`config.mk`:
```
export PLATFORM = ihp-sg13g2
export DESIGN_NAME = pll_lock_sequencer
export DESIGN_NICKNAME = d
export VERILOG_FILES = /design/src/rtl/pll_seq_pkg.sv /design/src/rtl/sync_ff.sv /design/src/rtl/pll_lock_sequencer.sv
export SDC_FILE = /design/constraint.sdc
export NUM_CORES = 1
export LEC_CHECK = 0
export BUFFER_PORTS_ARGS = -buffer_cell sg13g2_buf_1
export CORE_MARGIN = 24
export CORE_UTILIZATION = 35
export CTS_CLUSTER_DIAMETER = 80
export DETAILED_ROUTE_END_ITERATION = 6
export GPL_ROUTABILITY_DRIVEN = 1
export PLACE_DENSITY_LB_ADDON = 0.3
export SYNTH_ARGS = -nofsm -noshare
export SYNTH_HDL_FRONTEND = slang
export SYNTH_HIERARCHICAL = 1
export SYNTH_SLANG_ARGS = --single-unit
```
`constraint.sdc`:
```
create_clock -name clk -period 1 [get_ports clk]
set_input_delay 0.05 -clock clk [delete_from_list [all_inputs] [get_ports clk]]
set_output_delay 0.05 -clock clk [all_outputs]
set_load 0.05 [all_outputs]
```
`src/rtl/pll_seq_pkg.sv`:
```
// Shared definitions for the PLL lock sequencer: state encoding, widths, helpers.
package pll_seq_pkg;

  localparam int STATE_W    = 3;
  localparam int LOST_CNT_W = 8;

  // state     | meaning
  // WAIT_LOCK | PLL not locked (or lock just lost); downstream held in reset
  // STABLE    | lock seen, qualifying that it stays high
  // RST_HOLD  | lock qualified, downstream reset still held
  // POWERUP   | downstream reset released, PSRAM power-up wait running
  // READY     | memory path ready; stays here while locked
  typedef enum logic [STATE_W-1:0] {
    WAIT_LOCK = 3'd0,
    STABLE    = 3'd1,
    RST_HOLD  = 3'd2,
    POWERUP   = 3'd3,
    READY     = 3'd4
  } pll_state_e;

  // Largest of three cycle counts; sizes the shared phase counter.
  function automatic int max3(input int a, input int b, input int c);
    int m;
    m = (a > b) ? a : b;
    return (m > c) ? m : c;
  endfunction

endpackage

```
`src/rtl/sync_ff.sv`:
```
// Multi-flop synchronizer that brings the asynchronous PLL lock flag into clk.
module sync_ff #(
  parameter int STAGES = 2
) (
  input  logic clk,
  input  logic rst,
  input  logic d_i,
  output logic q_o
);

  logic [STAGES-1:0] sync_q;

  // Shift the async input through the chain; cleared by reset so lock reads low.
  always_ff @(posedge clk) begin
    if (rst) begin
      sync_q <= '0;
    end else begin
      sync_q <= {sync_q[STAGES-2:0], d_i};
    end
  end

  assign q_o = sync_q[STAGES-1];

endmodule

```
`src/rtl/pll_lock_sequencer.sv`:
```
// Qualifies PLL lock, sequences the clk-domain reset and the PSRAM power-up wait.
// Any lock loss after qualification restarts the whole sequence and is counted.
module pll_lock_sequencer
  import pll_seq_pkg::*;
#(
  parameter int SYNC_STAGES     = 2,
  parameter int STABLE_CYCLES   = 1024,
  parameter int RST_HOLD_CYCLES = 16,
  parameter int POWERUP_CYCLES  = 12150
) (
  input  logic                  clk,
  input  logic                  rst,
  input  logic                  pll_lock,
  output logic                  rst_o,
  output logic                  powerup_done,
  output logic [LOST_CNT_W-1:0] lock_lost_cnt,
  output logic [STATE_W-1:0]    state_o
);

  localparam int CNT_MAX = max3(STABLE_CYCLES, RST_HOLD_CYCLES, POWERUP_CYCLES);
  localparam int CNT_W   = $clog2(CNT_MAX + 1);

  // Terminal counts: the counter starts at 0 on state entry, so the last
  // cycle of a phase is reached when it holds N-1.
  localparam logic [CNT_W-1:0] STABLE_TC  = CNT_W'(STABLE_CYCLES - 1);
  localparam logic [CNT_W-1:0] RST_HOLD_TC = CNT_W'(RST_HOLD_CYCLES - 1);
  localparam logic [CNT_W-1:0] POWERUP_TC = CNT_W'(POWERUP_CYCLES - 1);

  logic                  lock_s;
  pll_state_e            state_q, state_d;
  logic [CNT_W-1:0]      cnt_q, cnt_d;
  logic [LOST_CNT_W-1:0] lost_q, lost_d;
  logic                  rst_o_q, rst_o_d;
  logic                  pd_q, pd_d;

  sync_ff #(
    .STAGES(SYNC_STAGES)
  ) u_lock_sync (
    .clk (clk),
    .rst (rst),
    .d_i (pll_lock),
    .q_o (lock_s)
  );

  // Register state, shared counter, loss counter and the registered outputs.
  always_ff @(posedge clk) begin
    if (rst) begin
      state_q <= WAIT_LOCK;
      cnt_q   <= '0;
      lost_q  <= '0;
      rst_o_q <= 1'b1;
      pd_q    <= 1'b0;
    end else begin
      state_q <= state_d;
      cnt_q   <= cnt_d;
      lost_q  <= lost_d;
      rst_o_q <= rst_o_d;
      pd_q    <= pd_d;
    end
  end

  // Next state, counter and loss count; outputs derived from the next state so
  // they change on the same edge as the state register.
  always_comb begin
    state_d = state_q;
    cnt_d   = cnt_q + CNT_W'(1);
    lost_d  = lost_q;

    case (state_q)
      WAIT_LOCK: begin
        if (lock_s) state_d = STABLE;
      end
      STABLE: begin
        // A drop before qualification is treated as a glitch, not a loss.
        if (!lock_s)                 state_d = WAIT_LOCK;
        else if (cnt_q == STABLE_TC) state_d = RST_HOLD;
      end
      RST_HOLD, POWERUP, READY: begin
        if (!lock_s) begin
          state_d = WAIT_LOCK;
          if (lost_q != '1) lost_d = lost_q + LOST_CNT_W'(1);
        end else if (state_q == RST_HOLD && cnt_q == RST_HOLD_TC) begin
          state_d = POWERUP;
        end else if (state_q == POWERUP && cnt_q == POWERUP_TC) begin
          state_d = READY;
        end
      end
      default: state_d = WAIT_LOCK;
    endcase

    // Counter is idle in WAIT_LOCK/READY and restarts from 0 on every change.
    if (state_d != state_q || state_q == WAIT_LOCK || state_q == READY) begin
      cnt_d = '0;
    end

    rst_o_d = (state_d != POWERUP) && (state_d != READY);
    pd_d    = (state_d == READY);
  end

  assign rst_o         = rst_o_q;
  assign powerup_done  = pd_q;
  assign lock_lost_cnt = lost_q;
  assign state_o       = state_q;

endmodule

```
=== After elaboration in Yosys (flattened, before gate mapping) ===
Index checks and enable logic that the tools add are counted.

* Logic and storage cells: 37
* Output and inout bits: 13
* Input bits: 3
* Register bits after elaboration: 29

* Multiplexer cells: 7
* Equality and inequality tests: 12
* Reduce and logical (&&, ||, !) cells: 9
* Bitwise gates (word level): 1
* Add/sub/neg operators: 2

{| class="wikitable"
|+ Operators with widths
! operator !! number
|-
| two-way mux 3 bit || 6
|-
| adder 14 x 1 -> 14 bit (second input constant) || 1
|-
| == test 14 x 10 -> 1 bit (second input constant) || 1
|-
| == test 14 bit (second input constant) || 1
|-
| == test 14 x 4 -> 1 bit (second input constant) || 1
|-
| case mux 3 bit (3 select lines) || 1
|-
| adder 8 x 1 -> 8 bit (second input constant) || 1
|-
| inequality test 8 bit (second input constant) || 1
|-
| == test 3 x 2 -> 1 bit (second input constant) || 2
|-
| == test 3 bit (second input constant) || 2
|-
| == test 3 x 1 -> 1 bit (second input constant) || 1
|-
| logical AND 1 bit || 3
|-
| logical NOT 3 bit || 1
|-
| inequality test 3 x 2 -> 1 bit (second input constant) || 1
|-
| inequality test 3 bit || 1
|-
| inequality test 3 bit (second input constant) || 1
|-
| AND reduction 3 bit || 1
|-
| OR reduction 3 bit || 1
|-
| logical OR 1 bit || 2
|-
| OR reduction 2 bit || 1
|-
| NOT 1 bit || 1
|}

=== Longest topological paths before layout ===
Gate-level depths: netlist (run 1).

* Word-level depth: 10
* Depth in mapped cells: 7
* Gate-level depth less buffers: 5

=== Cells and area by module ===
The synthesis (run 1) kept the hierarchy.

{| class="wikitable"
|+ Modules (own cells, without submodules)
! module !! times used !! seq. area each (µm²) !! area an instance (µm²) !! cells an instance
|-
| pll_lock_sequencer || 1 || 1273.7 || 2694.4 || 163
|-
| sync_ff || 1 || 98.0 || 123.4 || 5
|}

=== Worst setup path before layout (run 1) ===
No wires, ideal clock.

* Path kind: flip-flop to flip-flop
* From: register state_q[0] (netlist: state_o[0])
* To: register cnt_q[6]
* Data arrival time: 1146 ps
* Clock period less this slack: 1266 ps
* Stages on the path, launching flop included: 7
* Path buffers: 1
* Required time: 881 ps
* Slack: -266 ps
* Library setup time: 119 ps
* Path through: dfrbpq_1 -> nand4_1 -> nor4_2 -> nand4_1 -> nand3_1 -> buf_8 -> nor2_2

* Longest elaborated chain between the ends: 10
* Elaborated cells on any way between the ends: 19
* Classes of those cells: eq/ne: 5; mux: 7; reduce/logical: 7

{| class="wikitable"
|+ Ends and longest elaborated chain
! what !! RTL line !! RTL
|-
| start, declared || pll_lock_sequencer.sv:30 || <nowiki>pll_state_e state_q, state_d;</nowiki>
|-
| start signal, assigned || pll_lock_sequencer.sv:54 || <nowiki>state_q <= state_d;</nowiki>
|-
| == test 3 x 2 -> 1 bit || pll_lock_sequencer.sv:69, pll_lock_sequencer.sv:84 ||
|-
| logical AND 1 bit || pll_lock_sequencer.sv:84 || <nowiki>end else if (state_q == POWERUP && cnt_q == POWERUP_TC) begin</nowiki>
|-
| two-way mux 3 bit || pll_lock_sequencer.sv:84 ||
|-
| two-way mux 3 bit || pll_lock_sequencer.sv:82 || <nowiki>end else if (state_q == RST_HOLD && cnt_q == RST_HOLD_TC) begin</nowiki>
|-
| two-way mux 3 bit || pll_lock_sequencer.sv:79 || <nowiki>if (!lock_s) begin</nowiki>
|-
| case mux 3 bit (3 select lines) || pll_lock_sequencer.sv:69 || <nowiki>case (state_q)</nowiki>
|-
| inequality test 3 bit || pll_lock_sequencer.sv:92 || <nowiki>if (state_d != state_q || state_q == WAIT_LOCK || state_q == READY) begin</nowiki>
|-
| logical OR 1 bit || pll_lock_sequencer.sv:92 ||
|-
| logical OR 1 bit * || pll_lock_sequencer.sv:92 ||
|-
| OR reduction 2 bit (no source line) * || - ||
|-
| end signal, assigned || pll_lock_sequencer.sv:55 || <nowiki>cnt_q <= cnt_d;</nowiki>
|-
| end, declared || pll_lock_sequencer.sv:31 || <nowiki>logic [CNT_W-1:0] cnt_q, cnt_d;</nowiki>
|}

Mark *: on every way between the ends. The rest lies on a longest branch, timed or not.
A chain may end at the register's enable or synchronous reset.

=== Worst setup path after layout (run 1) ===
* From: register state_q[0] (netlist: state_o[0])
* To: register cnt_q[5]

Same word-level chain as after synthesis.

==> results.toml, run 1 <==
[floorplanning]
start_util = 0.363
die_height_um = 138
nWellTaps = 0
core_area_um2 = 7760
die_x_um = 138
std_cell_rows = 23
io-pin-count = 16
die_area_um2 = 19000

[route]
drt_iter0_markers = 60
drt-total-wl_um = 5290
firstDrtPassIters = 4
ant_nets = 0
wl_metal3_um = 2200
detail_route.wl_per_cell_um = 18.3
wl_metal4_um = 47
avgViaCountPerCell = 5.03
vias = 1460
wl_metal2_um = 3040
drcViolationCount = 0

[cts]
insertion_delay_ns = 0.20
cts_tree = "done"
cts.htree.levels = 2
cts-root-buf = "buf_4"
clockBufferDepth = 2
cts-buffers-inserted = 5
clock-sinks = 28
clk_pin_slew_ns = 0.06

[sta]
relSlewSlack = 0.903
whs_ns = 0.0649
max_clock_freq_mhz = 896
worstMarginPinSlew_ns = 0.242
drv_fanout = 0
skew_ns = 0.00561
maxSlewViolCount = 0
setup_tns_ns = -1.85
period_share = 1.12
period_needed_ns = 1.12
setup_violations = 20
rsz0062_at_grt = "true"
fin_ws_ns = -0.116
hold_viol = 0

[power_and_ir_drop]
power_mw = 2.03
clockPowerShare = 0.233
p_leak_nw = 253
ir_drop_mv = 5.10
p_per_area_nw_per_um2 = 519
pwr-share-comb = 0.025
p_int_mw = 1.74
p_seq_frac = 0.743
swShare = 0.143
switching_power_mw = 0.290

[synth]
synth.cell_area_um2 = 2820
yosys_warnings = 4
ys_types = 28
ys_ff_latch = 28
synth_cells = 168
syn_avg_cell_area_um2 = 16.8
ys_seq_area_frac = 0.487

[setup_path]
cp.required_ns = 1.09
worstPathArrival_ns = 1.21
cp-end-kind = "register"
crit_path_start_kind = "register"
critPathMaxFanout = 5
crit_type = "reg -> reg"

[final_layout]
fin_cells = 290
n_antenna_cell = 0
fin_util = 0.505
drive_above_1_share = 0.203
syn2layout_area_growth_pct = 39.2
nets = 292

[run_status]
status = "finished with violations"
violations = "negative setup slack"

[place]
gp_congestion = 0.502
dp_hpwl_um = 3950
placedCellCount = 259
io_buffer_count = 15

[global_route]
grt_pass1_wl_um = 8760
grt_use_total = 0.0396
grt_max_degree = 9
grt_pass1_vias = 1559
grt_overflow = 0
antenna_found_initial = 0

[job]
cap_viol_max_count = 0

[min_path]
min-delay-path-class = "in -> reg"
-- worst max-delay path: stages (launching register included) --
cell      delay (ns)
dfrbpq_2        0.22
nand4_1         0.11
buf_4           0.11
nor4_2          0.08
nand4_1         0.15
nand3_1         0.16
buf_2           0.14
nor2_2          0.04
-- flip-flops by register name, summed over array words and instances, names as in the netlist --
signal / cells
cnt_q: 14
lock_lost_cnt: 8
state_o: 3
u_lock_sync/sync_q: 2
rst_o: 1
-- cell usage after synthesis (all sizes together) --
cell	count	area, um^2
mux2	2	36.3
nand2	9	65.3
nor2	27	232
nor4	12	152
o21ai	4	36.3
xnor2	14	203
nand3	4	36.3
and4	3	43.5
nand3b	2	25.4
buf	4	61.7
and2	3	27.2
nand4	9	98.0
nor3	13	132
or2	3	29.0
inv	11	59.9
nand2b	3	27.2
a21oi	5	50.8
xor2	3	43.5
nor2b	5	45.4
and3	2	25.4
tiehi	2	14.5
dfrbpq	28	1370
-- metrics by stage --
stage          instance area (um^2)  setup WS (ns)
2_1_floorplan                  3050         -0.123
3_3_place_gp                   3510         -0.109
3_5_place_dp                   3510         -0.138
4_1_cts                        3840         -0.114
5_1_grt                        3920         -0.195
6_report                       3920         -0.116
-- cells in the final DEF (no fill, tap or decap), types with 3 or more instances in the layout --
cell	Yosys	layout
buf_1	2	83
tiehi	2	28
dfrbpq_1	28	19
nor2_1	17	16
xnor2_1	14	14
inv_1	11	11
nor2_2	10	11
nor4_2	2	10
nand4_1	9	9
dfrbpq_2	0	9
nand2_1	9	8
buf_4	0	8
nor3_1	11	7
buf_2	0	7
nor3_2	2	6
nand3_1	4	4
o21ai_1	4	4
nor2b_1	5	3
nand2b_1	3	3
and2_1	3	3
a21oi_1	4	3
xor2_1	3	3
-- timing repair --
action / in CTS / in global routing
setup buffers: 17 / 8
endpoints found under the hold margin: 1 / 0
hold buffers: 1 / 0
pin swaps: 19 / 15
cloned: 0 / 0
gates resized for setup: 12 / 7
endpoints found under the setup margin: 23 / 26
-- power groups by stage --
| stage | logic (mW) | clock network (mW) | registers (mW) |
|---|---|---|---|
| 2_1_floorplan | 0.0308 | 0 | 1.54 |
| 3_3_place_gp | 0.0430 | 0 | 1.53 |
| 3_5_place_dp | 0.0436 | 0 | 1.53 |
| 4_1_cts | 0.0482 | 0.489 | 1.51 |
| 5_1_grt | 0.0575 | 0.529 | 1.51 |
| 6_report | 0.0501 | 0.473 | 1.51 |
-- area by class of cell --
cell class	instances	area, um^2
Multi-Input combinational cell	123	1450
Tie cell	28	203
Sequential cell	28	1390
Fill cell	459	3840
Timing Repair Buffer	92	728
Inverter	11	59.9
Clock buffer	8	94.3
-- layer usage --
layer,vias to the layer above,share of wire,GRT usage
Metal1,813,-,-
Metal2,631,0.57,0.103
Metal3,16,0.42,0.0606
Metal4,0,0.0089,0
Metal5,-,0,0
-- cell families after synthesis --
logic type,Yosys count,synth area share
muxes,2,0.0129
AOI/OAI and AO/OA,9,0.0309
buffers and inverters,15,0.0431
other,2,0.00515
and+or+nand+nor,95,0.334
DFF,28,0.487
xor gates and xnor gates,17,0.0876
-- worst paths after layout --
check                                      startpoint                     to  slack, ns  depth (start not counted)
worst min-delay path                              rst               cnt_q[3]       0.06                          4
worst min register to register  u_lock_sync/sync_q[0]  u_lock_sync/sync_q[1]       0.27                          1
worst max-delay path                       state_o[0]               cnt_q[5]      -0.12                          7
worst max register to register             state_o[0]               cnt_q[5]      -0.12                          7
Power figures use the tool's default switching activity.
==> inputs of run 2 (changes only) <==
--- a/config.mk
+++ b/config.mk
@@ -6,6 +6,9 @@
 export NUM_CORES = 1
 export LEC_CHECK = 0
 export BUFFER_PORTS_ARGS = -buffer_cell sg13g2_buf_1
+export CAP_MARGIN = 20
+export CELL_PAD_IN_SITES_DETAIL_PLACEMENT = 1
+export CELL_PAD_IN_SITES_GLOBAL_PLACEMENT = 1
 export CORE_MARGIN = 24
 export CORE_UTILIZATION = 35
 export CTS_CLUSTER_DIAMETER = 80
==> results.toml, run 2 (synthesized netlist as in run 1, its figures left out) <==
[run_status]
status = "finished with violations"
violations = "negative setup slack"

[floorplanning]
die_x_um = 138
die_height_um = 138
die_area_um2 = 19000
std_cell_rows = 23
io-pin-count = 16
start_util = 0.363
core_area_um2 = 7760
nWellTaps = 0

[setup_path]
slowest_stage = "dfrbpq_1"
cp-end-kind = "register"
cp_slowest_stage_delay_ns = 0.21
crit_path_start_kind = "register"
worstPathArrival_ns = 1.27
worst-path-buf-inv = 3
reg2reg_slack_ns = -0.17
cp.required_ns = 1.10
crit_chain = "nand4_1 -> buf_2 -> nor4_2 -> nand4_1 -> nand3_1 -> buf_2 -> buf_8 -> nor2_2"
critPathMaxFanout = 8
crit_type = "reg -> reg"
crit_family = "simple AND/OR/NAND/NOR gates"

[route]
ant_nets = 0
detail_route.wl_per_cell_um = 21.7
wl_metal3_um = 2360
highest_layer = "Metal4"
drt-total-wl_um = 6010
avgViaCountPerCell = 5.25
wl_metal2_um = 3580
firstDrtPassIters = 4
wl_metal4_um = 69
drt_iter0_markers = 55
drcViolationCount = 0
vias = 1455

[place]
dp_hpwl_um = 4240
io_buffer_count = 15
dp_slack_ns = -0.117
gp_congestion = 0.502

[sta]
rsz0062_at_grt = "true"
period_share = 1.17
hold_viol = 0
setup_tns_ns = -2.37
relSlewSlack = 0.906
period_needed_ns = 1.17
drv_fanout = 0
worstMarginPinSlew_ns = 0.235
setup_violations = 21
maxSlewViolCount = 0
max_clock_freq_mhz = 854
fin_ws_ns = -0.170
skew_ns = 0.00520

[power_and_ir_drop]
ir_drop_mv = 3.64
p_leak_nw = 228
p_int_mw = 1.74
clockPowerShare = 0.233
p_seq_frac = 0.742
switching_power_mw = 0.292
pwr-share-comb = 0.025
p_per_area_nw_per_um2 = 520
swShare = 0.143

[final_layout]
multi_input_area_um2 = 1460
fin_util = 0.504
nets = 279
fillers = 549
drive_above_1_share = 0.249
layout_commonest_cell = "buf_1"
register_area_um2 = 1390
n_antenna_cell = 0
syn2layout_area_growth_pct = 38.9
layout_common_cells = "buf_1, tiehi, dfrbpq_1, nor2_1, xnor2_1"
largest_reg_flops = 14
max_flop_register = "cnt_q"

[cts]
insertion_delay_ns = 0.21
cts_tree = "done"
cts-root-buf = "buf_4"
clockBufferDepth = 2
cts.htree.levels = 2
clk_pin_slew_ns = 0.05
cts-buffers-inserted = 5
clock-sinks = 28

[job]
cap_viol_max_count = 0

[min_path]
min-delay-path-class = "in -> reg"

[global_route]
grt_use_total = 0.0418
grt_pass1_wl_um = 9160
grt_max_degree = 9
grt_overflow = 0
grt_pass1_vias = 1531
antenna_found_initial = 0
-- run 2: changes by cell type in the layout (fill, tap and decap cells not counted), moves of 2 or more --
cell      previous run  this run
dfrbpq_1            19        17
dfrbpq_2             9        11
buf_2                7        10
buf_1               83        63
buf_8                1         5
-- run 2: final cells by class --
type | instances | share of cell area
Sequential cell | 28 | 0.356
Tie cell | 28 | 0.0519
Multi-Input combinational cell | 123 | 0.373
Clock buffer | 8 | 0.0241
Timing Repair Buffer | 79 | 0.180
Inverter | 11 | 0.0153
-- run 2: timing repair --
item | in CTS | in global routing
hold endpoints to repair | 1 | 0
hold buffers | 1 | 0
endpoints found under the setup margin | 26 | 26
gates resized for setup | 12 | 19
pin swaps | 16 | 20
setup buffers | 9 | 13
gates cloned | 0 | 0
-- run 2: tightest hold or removal path, stage by stage --
cell,delay [ns]
buf_1,0.09
inv_1,0.08
nand3_1,0.05
o21ai_1,0.04
-- run 2: metal layers --
metal   GRT usage  vias up
Metal1          -      792
Metal2      0.114      646
Metal3     0.0601       17
Metal4          0        0
Metal5          0        -
-- run 2: power by group through the flow --
stage	registers [mW]	logic, mW	clock network (mW)
final	1.51	0.0507	0.474
after global routing	1.51	0.0568	0.531
after CTS	1.51	0.0453	0.489
after detailed placement	1.53	0.0418	0
after global placement	1.53	0.0412	0
after floorplan	1.54	0.0308	0
-- run 2: final timing paths --
kind	endpoint	startpoint	cells after the start
setup reg to reg	cnt_q[9]	cnt_q[9]	8
hold / removal	state_o[0]	rst	4
hold reg to reg	u_lock_sync/sync_q[1]	u_lock_sync/sync_q[0]	1
setup / recovery	cnt_q[9]	cnt_q[9]	8
-- run 2: metrics by stage --
step / hold slack (ns) / cells / power, mW / cell area, um^2
floorplan: 0.103 / 194 / 1.57 / 3050
global placement: 0.204 / 248 / 1.57 / 3430
detailed placement: 0.203 / 248 / 1.58 / 3430
CTS: 0.113 / 265 / 2.04 / 3720
global route: 0.157 / 277 / 2.10 / 3910
finish: 0.137 / 277 / 2.04 / 3910
